Note: the PDK is modified. The flow below ran on IHP SG13G2 with a modified .lib file, in which the cells' delays, pin capacitances and power were randomly rescaled. The results are therefore not those of the original IHP SG13G2. The other PDK files (.lef, .gds, wire RC) are unchanged.

==> src/rtl/gen3_tx_framer.sv <==
// ---------------------------------------------------------------------------
// gen3_tx_framer
//   Builds a Gen3-style framed byte stream from a TLP source and a DLLP
//   source. Each clock emits exactly one registered byte. The output byte is
//   the one belonging to the FSM state of the previous cycle. A TLP frame is
//   STP (4 bytes), then len*4 payload bytes, then a terminator. A DLLP frame
//   is SDP (2 bytes), then 6 payload bytes, then a terminator. DLLPs win when
//   both sources request a frame at the same time.
//
// Ports
//   clk          rising-edge clock
//   rst          synchronous, active-low reset
//   tlp_valid    TLP byte/header available
//   tlp_data     TLP payload byte
//   tlp_len_dw   TLP length in DW (sampled at frame start)
//   tlp_nullify  request EDB termination (sampled at frame start)
//   tlp_ready    TLP payload byte accepted this cycle
//   dllp_valid   DLLP byte available
//   dllp_data    DLLP byte
//   dllp_ready   DLLP payload byte accepted this cycle
//   out_data     framed byte
//   out_valid    byte strobe (high every cycle out of reset)
//   out_sync     sync header (2'b01 out of reset)
//   out_type     one-hot byte classification
//   err_underrun pulses for a payload byte whose source was not valid
// ---------------------------------------------------------------------------
module gen3_tx_framer (
    input  logic       clk,
    input  logic       rst,
    input  logic       tlp_valid,
    input  logic [7:0] tlp_data,
    input  logic [9:0] tlp_len_dw,
    input  logic       tlp_nullify,
    output logic       tlp_ready,
    input  logic       dllp_valid,
    input  logic [7:0] dllp_data,
    output logic       dllp_ready,
    output logic [7:0] out_data,
    output logic       out_valid,
    output logic [1:0] out_sync,
    output logic [5:0] out_type,
    output logic       err_underrun
);

    localparam logic [5:0] TY_DATA   = 6'b100000;
    localparam logic [5:0] TY_TSTART = 6'b010000;
    localparam logic [5:0] TY_TEND   = 6'b001000;
    localparam logic [5:0] TY_DEND   = 6'b000100;
    localparam logic [5:0] TY_DSTART = 6'b000010;
    localparam logic [5:0] TY_TEDB   = 6'b000001;
    localparam logic [5:0] TY_NONE   = 6'b000000;

    typedef enum logic [3:0] {
        IDLE, STP0, STP1, STP2, STP3, TPAY, TEND, SDP0, SDP1, DPAY, DEND
    } state_e;

    state_e      state_q, state_d;
    state_e      frame_sel;
    logic [11:0] cnt_q, cnt_d;
    logic [9:0]  len_q, len_d;
    logic        nul_q, nul_d;
    logic        underrun_q, underrun_d;

    logic [7:0]  out_data_d;
    logic [5:0]  out_type_d;
    logic        err_underrun_d;
    logic [11:0] tlp_bytes;

    assign tlp_bytes = {len_q, 2'b00};

    // Ready is gated by reset so it is low for the whole time rst is held,
    // even on the first reset edge while state_q may still be a payload state.
    assign tlp_ready  = rst & (state_q == TPAY);
    assign dllp_ready = rst & (state_q == DPAY);

    always_comb begin
        frame_sel = IDLE;
        if (dllp_valid) begin
            frame_sel = SDP0;
        end else if (tlp_valid) begin
            frame_sel = STP0;
        end
    end

    always_comb begin
        state_d        = state_q;
        cnt_d          = cnt_q;
        len_d          = len_q;
        nul_d          = nul_q;
        underrun_d     = underrun_q;
        out_data_d     = 8'h00;
        out_type_d     = TY_NONE;
        err_underrun_d = 1'b0;

        case (state_q)
            IDLE: begin
                state_d = frame_sel;
            end
            STP0: begin
                out_data_d = {len_q[3:0], 4'hF};
                state_d    = STP1;
            end
            STP1: begin
                out_data_d = {2'b00, len_q[9:4]};
                state_d    = STP2;
            end
            STP2: begin
                state_d = STP3;
            end
            STP3: begin
                out_type_d = TY_TSTART;
                cnt_d      = '0;
                state_d    = (len_q == '0) ? TEND : TPAY;
            end
            TPAY: begin
                out_type_d = TY_DATA;
                if (tlp_valid) begin
                    out_data_d = tlp_data;
                end else begin
                    err_underrun_d = 1'b1;
                    underrun_d     = 1'b1;
                end
                if ((cnt_q + 12'd1) == tlp_bytes) begin
                    cnt_d   = '0;
                    state_d = TEND;
                end else begin
                    cnt_d = cnt_q + 12'd1;
                end
            end
            TEND: begin
                if (nul_q || underrun_q) begin
                    out_data_d = 8'hC0;
                    out_type_d = TY_TEDB;
                end else begin
                    out_type_d = TY_TEND;
                end
                underrun_d = 1'b0;
                state_d    = frame_sel;
            end
            SDP0: begin
                out_data_d = 8'hF0;
                state_d    = SDP1;
            end
            SDP1: begin
                out_data_d = 8'hAC;
                out_type_d = TY_DSTART;
                cnt_d      = '0;
                state_d    = DPAY;
            end
            DPAY: begin
                out_type_d = TY_DATA;
                if (dllp_valid) begin
                    out_data_d = dllp_data;
                end else begin
                    err_underrun_d = 1'b1;
                end
                if (cnt_q == 12'd5) begin
                    cnt_d   = '0;
                    state_d = DEND;
                end else begin
                    cnt_d = cnt_q + 12'd1;
                end
            end
            DEND: begin
                out_type_d = TY_DEND;
                state_d    = frame_sel;
            end
            default: begin
                state_d = IDLE;
            end
        endcase

        // STP0 is only reachable from a frame decision, so this is exactly
        // the frame-start moment when the header fields are captured.
        if (state_d == STP0) begin
            len_d = tlp_len_dw;
            nul_d = tlp_nullify;
        end
    end

    always_ff @(posedge clk) begin
        if (!rst) begin
            state_q      <= IDLE;
            cnt_q        <= '0;
            len_q        <= '0;
            nul_q        <= 1'b0;
            underrun_q   <= 1'b0;
            out_data     <= 8'h00;
            out_valid    <= 1'b0;
            out_sync     <= 2'b00;
            out_type     <= TY_NONE;
            err_underrun <= 1'b0;
        end else begin
            state_q      <= state_d;
            cnt_q        <= cnt_d;
            len_q        <= len_d;
            nul_q        <= nul_d;
            underrun_q   <= underrun_d;
            out_data     <= out_data_d;
            out_valid    <= 1'b1;
            out_sync     <= 2'b01;
            out_type     <= out_type_d;
            err_underrun <= err_underrun_d;
        end
    end

endmodule

==> config.mk <==
export PLATFORM = ihp-sg13g2
export DESIGN_NAME = gen3_tx_framer
export DESIGN_NICKNAME = d
export VERILOG_FILES = /design/src/rtl/gen3_tx_framer.sv
export SDC_FILE = /design/constraint.sdc
export NUM_CORES = 1
export LEC_CHECK = 0
export BUFFER_PORTS_ARGS = -buffer_cell sg13g2_buf_2
export CORE_MARGIN = 24
export CORE_UTILIZATION = 52
export DETAILED_ROUTE_END_ITERATION = 6
export LIB_FILES = /design/modified/sg13g2_stdcell_typ_1p20V_25C.lib
export PLACE_DENSITY = 0.71
export SYNTH_ARGS = -nofsm -noshare
export SYNTH_HDL_FRONTEND = slang
export SYNTH_SLANG_ARGS = --single-unit
==> constraint.sdc <==
create_clock -name clk -period 1.3 [get_ports clk]
set_input_delay 0.13 -clock clk [delete_from_list [all_inputs] [get_ports clk]]
set_output_delay 0.13 -clock clk [all_outputs]
set_load 0.1 [all_outputs]
==> ihp-sg13g2_excerpts/config.mk <==
# Excerpt of ihp-sg13g2/config.mk
# A value set with ?= is a default, which the design's own settings replace.
export DONT_USE_CELLS += \
sg13g2_lgcp_1 \
sg13g2_sighold \
sg13g2_slgcp_1 \
sg13g2_dfrbp_2
export IO_PLACER_V ?= Metal2
export IO_PLACER_H ?= Metal3
export CORE_MARGIN ?= 17.5
export PLACE_DENSITY ?= 0.65
export MIN_ROUTING_LAYER    ?= Metal2
export MAX_ROUTING_LAYER    ?= Metal5
==> ihp-sg13g2_excerpts/tech.lef <==
# Excerpt of ihp-sg13g2/lef/sg13g2_tech.lef
LAYER Metal1
  TYPE ROUTING ;
  DIRECTION HORIZONTAL ;
  PITCH 0.42 ;
  WIDTH 0.16 ;
END Metal1
LAYER Metal2
  TYPE ROUTING ;
  DIRECTION VERTICAL ;
  PITCH 0.48 ;
  WIDTH 0.20 ;
END Metal2
LAYER Metal3
  TYPE ROUTING ;
  DIRECTION HORIZONTAL ;
  PITCH 0.42 ;
  WIDTH 0.20 ;
END Metal3
LAYER Metal4
  TYPE ROUTING ;
  DIRECTION VERTICAL ;
  PITCH 0.48 ;
  WIDTH 0.20 ;
END Metal4
LAYER Metal5
  TYPE ROUTING ;
  DIRECTION HORIZONTAL ;
  PITCH 0.42 ;
  WIDTH 0.20 ;
END Metal5
# Excerpt of ihp-sg13g2/lef/sg13g2_stdcell.lef
SITE CoreSite
  CLASS CORE ;
  SIZE 0.48 BY 3.78 ;
END CoreSite
==> ihp-sg13g2_excerpts/setRC.tcl <==
# Excerpt of ihp-sg13g2/setRC.tcl
# kohm/um and pF/um, for estimates until the routed wires are extracted.
set_layer_rc -layer Metal2 -resistance 2.53519E-03 -capacitance 1.69121E-04
set_layer_rc -layer Metal3 -resistance 1.54329E-03 -capacitance 1.82832E-04
set_layer_rc -layer Metal4 -resistance 6.31424E-04 -capacitance 1.66454E-04
set_layer_rc -layer Metal5 -resistance 6.84051E-04 -capacitance 8.57431E-05
set_wire_rc -signal -resistance 2.07259E-03 -capacitance 1.73072E-04
set_wire_rc -clock -resistance 2.48603E-03 -capacitance 1.44812E-04
==> ihp-sg13g2_excerpts/modified/cells.lib <==
/* modified .lib (not the original values) */
/* An excerpt, not the whole library; the values are the modified ones that the flow read. Cells:
   for some kinds of gate, the type with the most total area after synthesis (run 1). It also covers
   part of the worst setup path after layout (run 1). Delay tables are given for some arcs of that
   path, cut to the rows and columns near its slews and loads. Where several tables fit an arc's
   edges, the slowest sets its delay; tables that set no delay on this path are left out. Further
   tables are examples, with their first few index points only. Everything else is left out. */
/* /design/modified/sg13g2_stdcell_typ_1p20V_25C.lib (modified) */
library (sg13g2_stdcell_typ_1p20V_25C) {
  delay_model : table_lookup;
  capacitive_load_unit (1,pf);
  leakage_power_unit : "1pW";
  time_unit : "1ns";
  voltage_unit : "1V";
  nom_voltage : 1.2;
  power_lut_template (POWER_7x7ds1) {
    variable_1 : input_transition_time;
    variable_2 : total_output_net_capacitance;
  }
  lu_table_template (TIMING_DELAY_7x7ds1) {
    variable_1 : input_net_transition;
    variable_2 : total_output_net_capacitance;
  }
  power_lut_template (passive_POWER_7x1ds1) {
    variable_1 : input_transition_time;
  }
  cell (sg13g2_a21oi_1) {
    area : 9.072;
    cell_leakage_power : 123.635;
    pin (Y) {
      direction : "output";
      function : "!((A1*A2)+B1)";
    }
    pin (A1) {
      direction : "input";
      capacitance : 0.00274267;
    }
    pin (A2) {
      direction : "input";
      capacitance : 0.00277504;
    }
    pin (B1) {
      direction : "input";
      capacitance : 0.00261924;
    }
  }
  cell (sg13g2_a22oi_1) {
    area : 10.8486;
    pin (Y) {
      direction : "output";
      function : "!((A1*A2)+(B1*B2))";
      timing () {
        related_pin : "B1";
        timing_sense : negative_unate;
        timing_type : combinational;
        when : "(A1 * !A2)";
        cell_rise (TIMING_DELAY_7x7ds1) {
          index_1 ("0.0186, 0.0966, 0.174");
          index_2 ("0.001, 0.0234, 0.039");
          values ( \
            "0.0342073, 0.113571, 0.167692", \
            "0.0525562, 0.135136, 0.189424", \
            "0.0650718, 0.15578, 0.210506" \
          );
        }
      }
    }
    pin (A1) {
      direction : "input";
      capacitance : 0.00282429;
    }
    pin (A2) {
      direction : "input";
      capacitance : 0.00281708;
    }
    pin (B1) {
      direction : "input";
      capacitance : 0.00276446;
    }
    pin (B2) {
      direction : "input";
      capacitance : 0.002744;
    }
  }
  cell (sg13g2_and3_1) {
    area : 12.7008;
    cell_leakage_power : 127.596;
    pin (X) {
      direction : "output";
      function : "(A*B*C)";
      timing () {
        related_pin : "A";
        timing_sense : positive_unate;
        timing_type : combinational;
        cell_rise (TIMING_DELAY_7x7ds1) {
          index_1 ("0.0186, 0.0966");
          index_2 ("0.001, 0.0234");
          values ( \
            "0.0845064, 0.155578", \
            "0.114398, 0.185949" \
          );
        }
      }
    }
    pin (A) {
      direction : "input";
      capacitance : 0.00316965;
    }
    pin (B) {
      direction : "input";
      capacitance : 0.00314301;
    }
    pin (C) {
      direction : "input";
      capacitance : 0.0031531;
    }
  }
  cell (sg13g2_buf_1) {
    area : 7.2576;
    cell_leakage_power : 118.039;
    pin (X) {
      direction : "output";
      function : "A";
    }
    pin (A) {
      direction : "input";
      capacitance : 0.00237656;
    }
  }
  cell (sg13g2_buf_2) {
    area : 9.072;
    pin (X) {
      direction : "output";
      function : "A";
      timing () {
        related_pin : "A";
        timing_sense : positive_unate;
        timing_type : combinational;
        cell_rise (TIMING_DELAY_7x7ds1) {
          index_1 ("0.0186, 0.0966");
          index_2 ("0.001, 0.0468");
          values ( \
            "0.0342017, 0.0769832", \
            "0.0570401, 0.100481" \
          );
        }
      }
    }
    pin (A) {
      direction : "input";
      capacitance : 0.00275022;
    }
  }
  cell (sg13g2_dfrbpq_1) {
    area : 48.9888;
    cell_leakage_power : 423.728;
    pin (Q) {
      direction : "output";
      function : "IQ";
      timing () {
        related_pin : "CLK";
        timing_sense : non_unate;
        timing_type : rising_edge;
        cell_rise (TIMING_DELAY_7x7ds1) {
          index_1 ("0.0186, 0.0966, 0.174");
          index_2 ("0.0234, 0.039, 0.0648");
          values ( \
            "0.166167, 0.198654, 0.252556", \
            "0.194776, 0.227351, 0.280984", \
            "0.213938, 0.246503, 0.300129" \
          );
        }
      }
    }
    pin (CLK) {
      direction : "input";
      capacitance : 0.00351749;
      internal_power () {
        rise_power (passive_POWER_7x1ds1) {
          index_1 ("0.0186, 0.0966");
          values ( \
            "0.0183377, 0.0176964" \
          );
        }
      }
    }
    pin (D) {
      direction : "input";
      capacitance : 0.00180292;
    }
    pin (RESET_B) {
      direction : "input";
      capacitance : 0.00646006;
    }
    ff (IQ,IQN) {
      clear : "RESET_B'";
      clocked_on : "CLK";
      next_state : "D";
    }
  }
  cell (sg13g2_inv_1) {
    area : 5.4432;
    cell_leakage_power : 44.1022;
    pin (Y) {
      direction : "output";
      function : "!(A)";
      timing () {
        related_pin : "A";
        timing_sense : negative_unate;
        timing_type : combinational;
        cell_rise (TIMING_DELAY_7x7ds1) {
          index_1 ("0.0186, 0.0966, 0.174");
          index_2 ("0.001, 0.0234");
          values ( \
            "0.0135727, 0.056032", \
            "0.02629, 0.0840701", \
            "0.0326431, 0.10628" \
          );
        }
      }
    }
    pin (A) {
      direction : "input";
      capacitance : 0.00275275;
    }
  }
  cell (sg13g2_mux2_1) {
    area : 18.144;
    cell_leakage_power : 189.681;
    pin (X) {
      direction : "output";
      function : "(!S*A0)+(S*A1)";
      timing () {
        related_pin : "S";
        timing_sense : negative_unate;
        timing_type : combinational;
        when : "(A0 * !A1)";
        cell_fall (TIMING_DELAY_7x7ds1) {
          index_1 ("0.0186, 0.0966");
          index_2 ("0.001, 0.0234");
          values ( \
            "0.0803921, 0.118717", \
            "0.0997554, 0.138038" \
          );
        }
      }
    }
    pin (A0) {
      direction : "input";
      capacitance : 0.00380935;
    }
    pin (A1) {
      direction : "input";
      capacitance : 0.00395192;
    }
    pin (S) {
      direction : "input";
      capacitance : 0.00691892;
    }
  }
  cell (sg13g2_nand2_1) {
    area : 7.2576;
    cell_leakage_power : 56.0595;
    pin (Y) {
      direction : "output";
      function : "!(A*B)";
      internal_power () {
        related_pin : "B";
        rise_power (POWER_7x7ds1) {
          index_1 ("0.0186, 0.0966, 0.174");
          index_2 ("0.001, 0.0234, 0.039");
          values ( \
            "0.00222505, 0.00239335, 0.00236519", \
            "0.00205104, 0.00223807, 0.002244", \
            "0.00218375, 0.00216773, 0.00221006" \
          );
        }
      }
    }
    pin (A) {
      direction : "input";
      capacitance : 0.00271277;
    }
    pin (B) {
      direction : "input";
      capacitance : 0.00279943;
    }
  }
  cell (sg13g2_nand2_2) {
    area : 10.8864;
    pin (Y) {
      direction : "output";
      function : "!(A*B)";
      timing () {
        related_pin : "A";
        timing_sense : negative_unate;
        timing_type : combinational;
        cell_fall (TIMING_DELAY_7x7ds1) {
          index_1 ("0.0186, 0.0966, 0.174");
          index_2 ("0.001, 0.0468");
          values ( \
            "0.0244279, 0.113069", \
            "0.0428245, 0.149499", \
            "0.0532043, 0.181142" \
          );
        }
      }
    }
    pin (A) {
      direction : "input";
      capacitance : 0.00525612;
    }
    pin (B) {
      direction : "input";
      capacitance : 0.00537034;
    }
  }
  cell (sg13g2_nor2_1) {
    area : 7.2576;
    cell_leakage_power : 53.071;
    pin (Y) {
      direction : "output";
      function : "!(A+B)";
    }
    pin (A) {
      direction : "input";
      capacitance : 0.00276702;
    }
    pin (B) {
      direction : "input";
      capacitance : 0.00265634;
    }
  }
  cell (sg13g2_nor4_2) {
    area : 21.7728;
    pin (Y) {
      direction : "output";
      function : "!(A+B+C+D)";
      timing () {
        related_pin : "B";
        timing_sense : negative_unate;
        timing_type : combinational;
        cell_rise (TIMING_DELAY_7x7ds1) {
          index_1 ("0.174, 0.3294");
          index_2 ("0.001, 0.0468");
          values ( \
            "0.114179, 0.330439", \
            "0.131697, 0.361443" \
          );
        }
      }
    }
    pin (A) {
      direction : "input";
      capacitance : 0.00524058;
    }
    pin (B) {
      direction : "input";
      capacitance : 0.00520262;
    }
    pin (C) {
      direction : "input";
      capacitance : 0.00516157;
    }
    pin (D) {
      direction : "input";
      capacitance : 0.00503591;
    }
  }
  cell (sg13g2_o21ai_1) {
    area : 9.072;
    cell_leakage_power : 98.7792;
    pin (Y) {
      direction : "output";
      function : "!((A1+A2)*B1)";
      timing () {
        related_pin : "B1";
        timing_sense : negative_unate;
        timing_type : combinational;
        when : "(!A1 * A2)";
        cell_fall (TIMING_DELAY_7x7ds1) {
          index_1 ("0.0186, 0.0966");
          index_2 ("0.001, 0.0234, 0.039");
          values ( \
            "0.0287005, 0.117896, 0.178304", \
            "0.0482396, 0.155011, 0.216328" \
          );
        }
      }
      internal_power () {
        related_pin : "B1";
        rise_power (POWER_7x7ds1) {
          index_1 ("0.0186, 0.0966, 0.174");
          index_2 ("0.001, 0.0234, 0.039");
          values ( \
            "0.00189875, 0.00247455, 0.002466", \
            "0.0017268, 0.00220992, 0.00225361", \
            "0.00189305, 0.00204774, 0.00220062" \
          );
        }
      }
    }
    pin (A1) {
      direction : "input";
      capacitance : 0.00360756;
    }
    pin (A2) {
      direction : "input";
      capacitance : 0.00357444;
    }
    pin (B1) {
      direction : "input";
      capacitance : 0.0034343;
    }
  }
  cell (sg13g2_or2_1) {
    area : 9.072;
    cell_leakage_power : 121.789;
    pin (X) {
      direction : "output";
      function : "(A+B)";
      timing () {
        related_pin : "A";
        timing_sense : positive_unate;
        timing_type : combinational;
        cell_rise (TIMING_DELAY_7x7ds1) {
          index_1 ("0.0186, 0.0966");
          index_2 ("0.001, 0.0234, 0.039");
          values ( \
            "0.0383294, 0.0831919, 0.112726", \
            "0.0636007, 0.108819, 0.13839" \
          );
        }
      }
    }
    pin (A) {
      direction : "input";
      capacitance : 0.00234531;
    }
    pin (B) {
      direction : "input";
      capacitance : 0.00218226;
    }
  }
  cell (sg13g2_tiehi) {
    area : 7.2576;
    cell_leakage_power : 36.001;
    pin (L_HI) {
      direction : "output";
      function : "1";
    }
  }
  cell (sg13g2_xnor2_1) {
    area : 14.5152;
    cell_leakage_power : 105.174;
    pin (Y) {
      direction : "output";
      function : "!(A^B)";
      timing () {
        related_pin : "A";
        timing_sense : non_unate;
        timing_type : combinational;
        cell_rise (TIMING_DELAY_7x7ds1) {
          index_1 ("0.0186, 0.0966");
          index_2 ("0.001, 0.0234, 0.039");
          values ( \
            "0.0500444, 0.171502, 0.254239", \
            "0.0753828, 0.201096, 0.284169" \
          );
        }
      }
    }
    pin (A) {
      direction : "input";
      capacitance : 0.00522826;
    }
    pin (B) {
      direction : "input";
      capacitance : 0.00473213;
    }
  }
}
Results with the modified .lib:
==> Word-level counts from Yosys, hierarchy flattened <==
Cells that the tools add are included.
{ "op_classes": {"mux": 22, "n_addsub": 1, "bitwise_logic": 2, "eq_ne": 14, "reduce_logical": 9} }
{ "op_table": {"columns": ["operator", "n"], "rows": [
  ["8-bit case mux with 7 select lines", 1],
  ["12-bit case mux with 3 select lines", 1],
  ["4-bit case mux with 9 select lines", 1],
  ["6-bit case mux with 5 select lines", 1],
  ["12-bit two-way mux", 2],
  ["8-bit two-way mux", 3],
  ["4-bit by 3-bit equality test with 1-bit output (second input constant)", 4],
  ["12-bit by 1-bit adder with 12-bit output (second input constant)", 1],
  ["12-bit equality test", 1],
  ["12-bit by 3-bit equality test with 1-bit output (second input constant)", 1],
  ["4-bit equality test (second input constant)", 3],
  ["4-bit two-way mux", 3],
  ["10-bit logical NOT", 1],
  ["4-bit by 1-bit equality test with 1-bit output (second input constant)", 2],
  ["4-bit by 2-bit equality test with 1-bit output (second input constant)", 2],
  ["1-bit two-way mux", 6],
  ["4-bit logical NOT", 1],
  ["1-bit case mux with 2 select lines", 2],
  ["2-bit OR reduction", 2],
  ["3-bit two-way mux", 1],
  ["3-bit nonzero test", 1],
  ["3-bit OR reduction", 1],
  ["1-bit AND", 2],
  ["2-bit two-way mux", 1],
  ["4 further kinds", 4]
]} }
{ "totals": {"register_bits": 46, "input_bits": 31, "word_cells": 58} }

==> Longest topological paths before layout <==
Gate-level depths: netlist (run 1).
{ "depth": {"depth_word": 5, "depth_mapped": 9, "ltp_nobuf": 7} }

==> Least setup slack after synthesis (run 1) <==
OpenSTA, ideal clock, no wires.
{ "synth_path": {"path_kind": "flip-flop to output port", "start": "register state_q[0]", "end": "output port tlp_ready", "n_path_buf": 2, "required_time_ns": 1.170, "slack_ns": 0.236, "stages_incl_launch_ff": 6, "arrival_ns": 0.934, "cell_sequence": "dfrbpq_1 -> buf_1 -> nor2b_1 -> buf_1 -> nand2_1 -> nor2_1"} }
{ "synth_between": {"elab_chain_cells": 2} }
{ "synth_lines": {"columns": ["item", "line", "source"], "rows": [
  ["from (decl)", "57", "state_e state_q, state_d;"],
  ["from (signal assigned)", "194", "state_q <= state_d;"],
  ["4-bit by 3-bit equality test with 1-bit output", "73", "assign tlp_ready = rst & (state_q == TPAY);"],
  ["1-bit AND", "73", null],
  ["to (decl)", "34", "output logic tlp_ready,"]
]} }
Every way passes these cells.

==> Worst setup path after layout (run 1) <==
{ "layout_path": {"start": "register cnt_q[5]", "end": "register cnt_q[6]"} }
{ "layout_between": {"elab_chain_cells": 4, "word_cells_on_any_way": 6} }
{ "layout_lines": {"columns": ["item", "line", "source"], "rows": [
  ["from (decl)", "59", "logic [11:0] cnt_q, cnt_d;"],
  ["from (signal assigned)", "195", "cnt_q <= cnt_d;"],
  ["12-bit by 1-bit adder with 12-bit output", "123, 127, 161", null],
  ["12-bit equality test", "123", "if ((cnt_q + 12'd1) == tlp_bytes) begin"],
  ["12-bit two-way mux", "123", null],
  ["12-bit case mux with 3 select lines *", "95", "case (state_q)"]
]} }
Mark *: on every way between the ends. The rest lies on a longest branch, timed or not.
A chain may end at the register's enable or synchronous reset.

==> Cells and area after synthesis (run 1), for the excerpt's cell types <==
{ "synth_cell_usage": {"columns": ["lib_cell", "n", "total_area_um2"], "rows": [
  ["dfrbpq_1", 44, 2155.5],
  ["o21ai_1", 47, 426.4],
  ["nand2_1", 34, 246.8],
  ["nor2_1", 33, 239.5],
  ["a21oi_1", 21, 190.5],
  ["a22oi_1", 14, 151.9],
  ["buf_1", 19, 137.9],
  ["inv_1", 18, 98.0],
  ["mux2_1", 4, 72.6],
  ["nor4_2", 3, 65.3],
  ["and3_1", 5, 63.5],
  ["xnor2_1", 4, 58.1],
  ["or2_1", 6, 54.4],
  ["buf_2", 2, 18.1],
  ["nand2_2", 1, 10.9],
  ["tiehi", 1, 7.3],
  ["types not in the excerpt (14)", 115, 1183.0],
  ["all cells", 371, 5179.6]
]} }

==> Worst setup path after layout (run 1), arc by arc <==
With extracted wires. A load is pins plus wire; the timer also models wire resistance, so a delay can differ from the table's value at that load.
{ "layout_path_start": {"path_kind": "flip-flop to flip-flop", "launch_clk_at_ns": 0.1335} }
{ "layout_path_arcs": {"columns": ["lib_cell", "pins", "edge_in_out", "input_wire_delay_ns", "input_transition_ns", "load_cap_pF", "arc_delay_ns"], "rows": [
  ["dfrbpq_1", "CLK->Q", "rise->rise", 0.0000, 0.0301, 0.0409, 0.2065],
  ["nand4_1", "B->Y", "rise->fall", 0.0002, 0.1281, 0.0164, 0.2060],
  ["nor4_2", "B->Y", "fall->rise", 0.0001, 0.1890, 0.0040, 0.1301],
  ["buf_2", "A->X", "rise->rise", 0.0000, 0.0828, 0.0286, 0.0789],
  ["mux2_1", "S->X", "rise->fall", 0.0005, 0.0420, 0.0045, 0.0922],
  ["a22oi_1", "B1->Y", "fall->rise", 0.0000, 0.0230, 0.0189, 0.0988],
  ["nand2_2", "A->Y", "rise->fall", 0.0003, 0.1136, 0.0438, 0.1481],
  ["o21ai_1", "B1->Y", "fall->rise", 0.0009, 0.1359, 0.0050, 0.0714],
  ["o21ai_1", "B1->Y", "rise->fall", 0.0000, 0.0804, 0.0052, 0.0635]
]} }
{ "layout_path_end": {"arrival_ns": 1.2312, "required_time_ns": 1.3434, "slack_ns": 0.1122} }

Results with the modified .lib:
==> results.json, run 1 <==
{
  "finalMaxSlewViolations": 0,
  "tightest_slew_ns": 0.271,
  "hold_end": "out_sync[0]$_DFF_P_",
  "worstRegToRegCells": 8,
  "clock_power_share_pct": 12.8,
  "ctsResizeCount": 0,
  "row_count": 25,
  "first_global_vias": 2937,
  "max-cap-violations": 0,
  "period_minus_slack_ns": 1.19,
  "arrival_ns": 1.23,
  "peakVddDrop_uv": 10200,
  "min-delay-start": "rst",
  "worst-path-max-fanout": 8,
  "cts_buffers": 9,
  "dieArea_mm2": 0.0218,
  "tritoncts": "done",
  "pwr-share-seq_pct": 57.7,
  "port_buffers": 49,
  "vias_per_cell": 6.14,
  "cts_max_level": 3,
  "grt_pass1_wl_um": 19100,
  "wl_per_cell_um": 24.9,
  "rsz0062_at_grt": "no",
  "final-setup-viol-count": 0,
  "drc_errors": 0,
  "die_w_um": 148,
  "initial_core_util_pct": 55.2,
  "cp.required_ns": 1.34,
  "synth.ff_latch_count": 44,
  "yosysUniqueCellTypes": 30,
  "drt_first_iter_violations": 317,
  "hold_class": "in -> reg",
  "reg2reg_slack_ns": 0.11,
  "r2r-start": "cnt_q[5]$_SDFFE_PN0P_",
  "grt_max_degree": 9,
  "layout_commonest_cell": "buf_2",
  "drive_gt1_share_pct": 13.8,
  "start_kind": "flip-flop",
  "synth_warnings": 1,
  "critPathKind": "reg -> reg",
  "antenna_found_initial": 0,
  "p_per_area_mw_per_mm2": 1020,
  "drv_fanout": 0,
  "tns_ns": 0,
  "dpl.hpwl_um": 9660,
  "cts.sinks": 44,
  "leakage_nw": 151,
  "clock_latency_ns": 0.14,
  "internal_power_mw": 4.76,
  "max_freq_mhz": 842,
  "root_buffer": "buf_4",
  "coreArea_mm2": 0.00939,
  "clock_skew_ns": 0.00560,
  "synthCells": 371,
  "io_pins": 51,
  "swShare_pct": 25.8,
  "ys_seq_area_share_pct": 41.6,
  "num_tap_cells": 0,
  "routed-via-count": 3034,
  "hold_viol": 0,
  "power.total_mw": 6.41,
  "endpoint_kind": "flip-flop",
  "r2r_end": "cnt_q[6]$_SDFFE_PN0P_",
  "fin_nets": 523,
  "switching_power_mw": 1.65,
  "post-route-period-util_pct": 91.4,
  "track_usage_pct": 7.77,
  "syn_area_mm2": 0.00518,
  "cts_hold_buf": 0,
  "diodes": 0,
  "area_growth_pct": 20.8,
  "worstHoldPathCells": 1,
  "ys.flop_type": "dfrbpq_1",
  "final_cell_mix": "buf_2, o21ai_1, dfrbpq_1, tiehi, buf_1",
  "pwr-share-comb_pct": 29.5,
  "clk_pin_slew_ns": 0.03,
  "status": "completed",
  "grt_overflow_total": 0,
  "clockBufferDepth": 2,
  "wirelength_um": 12300,
  "avgSynthCellArea_um2": 14.0,
  "place.gp.congestion": 0.536,
  "dr.pass1.iters": 4,
  "antenna_left": 0,
  "dieHeight_um": 148,
  "slew_headroom_pct": 89.2
}
area by class of cell:
class | instances | area [um^2]
Tie cell | 45 | 327
Timing Repair Buffer | 88 | 731
Inverter | 18 | 98.0
Clock buffer | 13 | 189
Multi-Input combinational cell | 286 | 2760
Sequential cell | 44 | 2160
Fill cell | 521 | 3130
layer usage:
layer	routed length (um)	up-vias	track usage, %
Metal1	-	1556	-
Metal2	5910	1356	19.1
Metal3	5710	117	12.6
Metal4	615	5	0.148
Metal5	56	-	0
worst max-delay path by stage:
stage / depth (start not counted) / end / startpoint
4_1_cts: 7 / cnt_q[6]$_SDFFE_PN0P_ / cnt_q[5]$_SDFFE_PN0P_
3_5_place_dp: 7 / cnt_q[6]$_SDFFE_PN0P_ / cnt_q[5]$_SDFFE_PN0P_
5_1_grt: 8 / cnt_q[6]$_SDFFE_PN0P_ / cnt_q[5]$_SDFFE_PN0P_
6_report: 8 / cnt_q[6]$_SDFFE_PN0P_ / cnt_q[5]$_SDFFE_PN0P_
3_3_place_gp: 7 / cnt_q[3]$_SDFFE_PN0P_ / cnt_q[5]$_SDFFE_PN0P_
2_1_floorplan: 5 / tlp_ready / state_q[0]$_SDFF_PN0_
kinds of logic (layout without fill, tap and decap cells):
group	after synthesis	in the layout	synth area share [%]
other	2	45	0.280
XOR/XNOR	6	6	1.68
AND/OR/NAND/NOR	181	181	31.8
multiplexers	4	4	1.40
buffers and inverters	39	119	4.90
AO/OA/AOI/OAI	95	95	18.3
flip-flops	44	44	41.6
through the flow:
step	hold WS [ns]	setup slack [ns]	utilization (%)	instances	instance area, um^2
after global placement	0.194	0.140	64.4	479	6050
after floorplan	0.154	0.236	-	414	5490
final	0.0781	0.112	66.6	494	6260
after CTS	0.0676	0.0744	66.5	492	6240
after detailed placement	0.196	0.0757	64.4	479	6050
after global routing	0.0607	0.0203	66.6	494	6260
synth_stat cells, drive strengths merged (6+ instances only):
library cell   n  area [um^2]
o21ai         47          426
dfrbpq        44         2160
nand2         35          258
nor2          33          240
nand3         27          245
a21oi         21          191
buf           21          156
inv           18         98.0
nor4          17          218
nand2b        15          136
a22oi         14          152
nor3          13          118
nor2b         12          109
a221oi         9          131
or2            6         54.4
state kept, by name (all words and copies together) (netlist names):
name	count
nul_q	1
out_sync	1
out_data	8
state_q	4
len_q	10
err_underrun	1
underrun_q	1
cnt_q	12
out_type	6
worst max-delay path, stage by stage (launching register included):
cell      delay (ns)
dfrbpq_1        0.21
nand4_1         0.21
nor4_2          0.13
buf_2           0.08
mux2_1          0.09
a22oi_1         0.10
nand2_2         0.15
o21ai_1         0.07
o21ai_1         0.06
power groups by stage:
stage | logic, mW | clock network [mW] | registers [mW]
floorplan | 1.23 | 0 | 3.80
global placement | 1.82 | 0 | 3.72
detailed placement | 1.85 | 0 | 3.72
CTS | 1.86 | 0.846 | 3.69
global route | 2.07 | 0.898 | 3.71
finish | 1.89 | 0.820 | 3.70
timing repair:
item                                    4_1_cts  5_1_grt
setup buffers                                 0        2
endpoints found under the hold margin         0        0
endpoints found under the setup margin        0        8
No activity file was read; power rests on OpenSTA's default activity.
==> run 2: changes to the inputs <==
--- a/constraint.sdc
+++ b/constraint.sdc
@@ -3,2 +3,2 @@
 set_output_delay 0.13 -clock clk [all_outputs]
-set_load 0.1 [all_outputs]
+set_load 0.005 [all_outputs]
Results with the modified .lib:
==> run 2 against run 1 <==
  * Design area up 0.38%
  * Clock power about the same
  * Clock-buffer cell count unchanged
  * Core utilization up 0.25 points
  * Sequential power about the same
  * Clock skew down 0.00051 ns
  * First-iteration DRC count down 46%
  * Flip-flop and latch count unchanged
  * Routed wire length down 6.2%
  * Worst hold slack worse by 0.012 ns
  * Combinational power down 11%
  * Largest power group unchanged
==> results.json, run 2 (synthesis gave the netlist of run 1 again) <==
{
  "status": "completed",
  "drc_errors": 0,
  "num_tap_cells": 0,
  "crit_top_cell": "o21ai_1",
  "tritoncts": "done",
  "wl_metal4_um": 322,
  "row_count": 25,
  "initial_core_util_pct": 55.2,
  "track_usage_pct": 7.29,
  "leakage_nw": 150,
  "antenna_left": 0,
  "root_buffer": "buf_4",
  "cts_max_level": 3,
  "drive_gt1_share_pct": 13.9,
  "coreArea_mm2": 0.00939,
  "endpoint_kind": "flip-flop",
  "clockBufferDepth": 2,
  "ctsResizeCount": 0,
  "port_buffers": 49,
  "dpl.hpwl_um": 9180,
  "r2r-start": "cnt_q[3]$_SDFFE_PN0P_",
  "antenna_found_initial": 0,
  "tns_ns": 0,
  "rsz0062_at_grt": "no",
  "first_global_vias": 2896,
  "fillers": 518,
  "critPathKind": "reg -> reg",
  "cts_buffers": 9,
  "seqCellArea_mm2": 0.00216,
  "finalMaxSlewViolations": 0,
  "slew_headroom_pct": 88.3,
  "p_per_area_mw_per_mm2": 985,
  "min-delay-start": "rst",
  "dr.pass1.iters": 4,
  "fin_nets": 526,
  "grt_pass1_wl_um": 18200,
  "cp.required_ns": 1.34,
  "max_freq_mhz": 856,
  "clock_latency_ns": 0.14,
  "place.gp.congestion": 0.537,
  "wl_per_cell_um": 23.2,
  "cpMaxStageDelayCell": "dfrbpq_1",
  "final_cell_mix": "buf_2, o21ai_1, dfrbpq_1, tiehi, buf_1",
  "cts.sinks": 44,
  "path_cells": "nand4_1 -> buf_1 -> nor2_1 -> mux2_1 -> a22oi_1 -> nand2_2 -> o21ai_1 -> o21ai_1",
  "diodes": 0,
  "post-route-period-util_pct": 89.8,
  "holdWs_ns": 0.0661,
  "cts_hold_buf": 0,
  "reg.largest.list": "cnt_q (12), len_q (10), out_data (8)",
  "hold_viol": 0,
  "area_growth_pct": 21.2,
  "drt_first_iter_violations": 171,
  "final.setup.worst_slack_ns": 0.132,
  "max-cap-violations": 0,
  "dieArea_mm2": 0.0218,
  "postCtsSetupBuffers": 0,
  "regMostFlops": "cnt_q",
  "peakVddDrop_uv": 18200,
  "path_buf_inv": 1,
  "drt-metal2-wl_um": 5730,
  "drv_fanout": 0,
  "post-place-ws_ns": 0.103,
  "largest_reg_flops": 12,
  "slowest_delay_ns": 0.19,
  "dieHeight_um": 148,
  "power.total_mw": 6.19,
  "start_kind": "flip-flop",
  "final_util_pct": 66.9,
  "hold_class": "in -> reg",
  "multiInputGateArea_mm2": 0.00276,
  "routed-via-count": 2901,
  "die_w_um": 148,
  "clk_pin_slew_ns": 0.03,
  "vias_per_cell": 5.84,
  "wirelength_um": 11500,
  "metal3_length_um": 5470,
  "crit_family": "simple AND/OR/NAND/NOR gates",
  "grt_max_degree": 9,
  "io_pins": 51,
  "tightest_slew_ns": 0.293,
  "layout_commonest_cell": "buf_2",
  "top_layer": "Metal4",
  "final-setup-viol-count": 0,
  "startpoint": "cnt_q[3]$_SDFFE_PN0P_",
  "grt_overflow_total": 0,
  "arrival_ns": 1.21,
  "worst-path-max-fanout": 8,
  "clock_skew_ns": 0.00509,
  "period_minus_slack_ns": 1.17
}
[run 2: changes by cell type in the layout (fill, tap and decap cells not counted)]
cell	delta
buf_1	+2
buf_2	+1
[run 2: per-stage QoR]
step / cell area, um^2 / instances
global route: 6280 / 497
global placement: 6070 / 482
detailed placement: 6070 / 482
CTS: 6260 / 495
floorplan: 5490 / 414
finish: 6280 / 497
[run 2: path summary, 6_finish.rpt]
path	to	slack, ns	cells after the start
max	cnt_q[10]$_SDFFE_PN0P_	0.13	8
min	out_sync[0]$_DFF_P_	0.07	1
max reg2reg	cnt_q[10]$_SDFFE_PN0P_	0.13	8
min reg2reg	out_type[3]$_SDFF_PN0_	0.21	1
[run 2: final cells by class]
cell class / instances / area share, %
tie: 45 / 5.20
timing repair buffer: 91 / 12.0
inverter: 18 / 1.56
clock buffer: 13 / 3.00
multi-input combinational: 286 / 43.9
sequential: 44 / 34.3
[run 2: routing by layer]
metal / vias to the layer above / GRT usage [%]
Metal1: 1559 / -
Metal2: 1282 / 16.9
Metal3: 60 / 12.5
Metal4: 0 / 0.232
Metal5: - / 0
[run 2: report_power, final]
group	total, mW	switching (mW)	internal [mW]
Combinational	1.69	0.921	0.772
Clock	0.822	0.359	0.463
Sequential	3.67	0.147	3.53
Total	6.19	1.43	4.76
==> run 3: changes to the inputs <==
Settings changed: CORE_UTILIZATION 52 to 57, PLACE_DENSITY 0.71 to 0.77.
Results with the modified .lib:
==> run 3 against run 2 <==
  * Clock-buffer cell count is the same
  * First-iteration DRC count rose by 96%
  * Register-to-register slack worse by 0.03 ns
  * Largest cell class unchanged
  * Worst hold slack better by 0.053 ns
  * Cell count down 0.20%
==> results.json, run 3 (synthesis gave the netlist of run 1 again) <==
{
  "drt_first_iter_violations": 336,
  "coreArea_mm2": 0.00862,
  "initial_core_util_pct": 60.1,
  "final.setup.worst_slack_ns": 0.0980,
  "dr.pass1.iters": 4,
  "internal_power_mw": 4.76,
  "place.gp.congestion": 0.507,
  "routed-via-count": 3020,
  "die_w_um": 143,
  "first_global_vias": 2901,
  "ctsResizeCount": 0,
  "seqCellArea_mm2": 0.00216,
  "wirelength_um": 11800,
  "layout_commonest_cell": "buf_2",
  "status": "completed",
  "endpoint_kind": "flip-flop",
  "min-delay-start": "tlp_nullify",
  "start_kind": "flip-flop",
  "num_tap_cells": 0,
  "track_usage_pct": 7.95,
  "clock_power_share_pct": 13.3,
  "r2r_end": "cnt_q[4]$_SDFFE_PN0P_",
  "finalMaxSlewViolations": 0,
  "tns_ns": 0,
  "leakage_nw": 120,
  "r2r-start": "cnt_q[5]$_SDFFE_PN0P_",
  "max_freq_mhz": 832,
  "tightest_slew_ns": 0.286,
  "grt_max_degree": 9,
  "antenna_found_initial": 0,
  "critPathKind": "reg -> reg",
  "worstHoldPathCells": 3,
  "worst-path-max-fanout": 8,
  "io_pins": 51,
  "pwr-share-seq_pct": 59.5,
  "clock_latency_ns": 0.14,
  "hold_class": "in -> reg",
  "drive_gt1_share_pct": 13.7,
  "cts_max_level": 3,
  "fillers": 466,
  "cts_buffers": 9,
  "dieArea_mm2": 0.0205,
  "final_cell_mix": "buf_2, o21ai_1, dfrbpq_1, tiehi, buf_1",
  "cpMaxStageDelayCell": "dfrbpq_1",
  "antenna_left": 0,
  "slowest_delay_ns": 0.21,
  "wl_per_cell_um": 23.8,
  "dieHeight_um": 143,
  "port_buffers": 49,
  "clock_skew_ns": 0.00660,
  "period_minus_slack_ns": 1.20,
  "startpoint": "cnt_q[5]$_SDFFE_PN0P_",
  "path_cells": "nand4_1 -> buf_2 -> nor4_2 -> mux2_1 -> a22oi_1 -> nand2_2 -> o21ai_1 -> o21ai_1",
  "root_buffer": "buf_4",
  "drv_fanout": 0,
  "max-cap-violations": 0,
  "post-place-ws_ns": 0.102,
  "hold_viol": 0,
  "clk_pin_slew_ns": 0.03,
  "swShare_pct": 23.0,
  "cts.sinks": 44,
  "peakVddDrop_uv": 12500,
  "largest_reg_flops": 12,
  "clockBufferDepth": 2,
  "cts_hold_buf": 0,
  "reg.largest.list": "cnt_q (12), len_q (10), out_data (8)",
  "reg2reg_slack_ns": 0.1,
  "grt_pass1_wl_um": 18300,
  "cp.required_ns": 1.34,
  "power.total_mw": 6.18,
  "slew_headroom_pct": 88.6,
  "drc_errors": 0,
  "crit_top_cell": "o21ai_1",
  "p_per_area_mw_per_mm2": 986,
  "worstRegToRegCells": 8,
  "switching_power_mw": 1.42,
  "fin_nets": 525,
  "row_count": 24,
  "arrival_ns": 1.25,
  "pwr-share-comb_pct": 27.2,
  "tritoncts": "done",
  "postCtsSetupBuffers": 0,
  "grt_overflow_total": 0,
  "rsz0062_at_grt": "no",
  "vias_per_cell": 6.09,
  "instances_no_fill": 496,
  "dpl.hpwl_um": 9140,
  "diodes": 0,
  "dp.cells": 481,
  "regMostFlops": "cnt_q",
  "final-setup-viol-count": 0,
  "hold_end": "nul_q$_SDFFE_PN0P_",
  "multiInputGateArea_mm2": 0.00276,
  "area_growth_pct": 21.1,
  "post-route-period-util_pct": 92.5
}
-- run 3: cell types whose count changed in the layout (fill, tap and decap cells not counted) --
cell,previous run,this run
buf_2,52,51
-- run 3: how the worst max path moves through the flow --
| stage | endpoint | cells after the start | slack, ns |
|---|---|---|---|
| 6_report | cnt_q[4]$_SDFFE_PN0P_ | 8 | 0.1 |
| 5_1_grt | cnt_q[4]$_SDFFE_PN0P_ | 8 | 0.008 |
| 4_1_cts | cnt_q[4]$_SDFFE_PN0P_ | 7 | 0.10 |
| 3_5_place_dp | cnt_q[4]$_SDFFE_PN0P_ | 7 | 0.10 |
| 3_3_place_gp | cnt_q[10]$_SDFFE_PN0P_ | 7 | 0.16 |
| 2_1_floorplan | cnt_q[10]$_SDFFE_PN0P_ | 8 | 0.30 |
-- run 3: area by class of cell --
cell class	count	area share, %
multi-input cells	286	44.0
flip-flops and latches	44	34.4
repair buffers	90	11.9
tie cells	45	5.21
clock buffers	13	3.01
inverters	18	1.56
-- run 3: stage by stage --
| stage | area [um^2] | hold slack, ns | util (%) |
|---|---|---|---|
| final | 6270 | 0.119 | 72.7 |
| after global routing | 6270 | 0.109 | 72.7 |
| after CTS | 6250 | 0.114 | 72.5 |
| after detailed placement | 6070 | 0.195 | 70.3 |
| after global placement | 6070 | 0.195 | 70.3 |
| after floorplan | 5490 | 0.154 | - |
-- run 3: worst max-delay path: cells and delay by family (launching register included) --
kind	cells	cell delay (ns)
AND/OR/NAND/NOR	3	0.48
AO/OA/AOI/OAI	3	0.23
flip-flops	1	0.21
multiplexers	1	0.12
buffers and inverters	1	0.07
-- run 3: layer usage --
metal | vias up | share of wire, % | global-route usage (%) | routed length, um
Metal5 | - | 0.042 | 0 | 5
Metal4 | 2 | 6.3 | 0.298 | 740
Metal1 | 1560 | - | - | -
Metal2 | 1318 | 48 | 19.1 | 5610
Metal3 | 140 | 46 | 13.2 | 5450
-- run 3: power groups by stage --
stage	Combinational [mW]	Clock [mW]	Sequential, mW
after floorplan	1.21	0	3.63
after global placement	1.64	0	3.70
after detailed placement	1.66	0	3.71
after CTS	1.66	0.840	3.68
after global routing	1.86	0.902	3.70
final	1.68	0.821	3.68
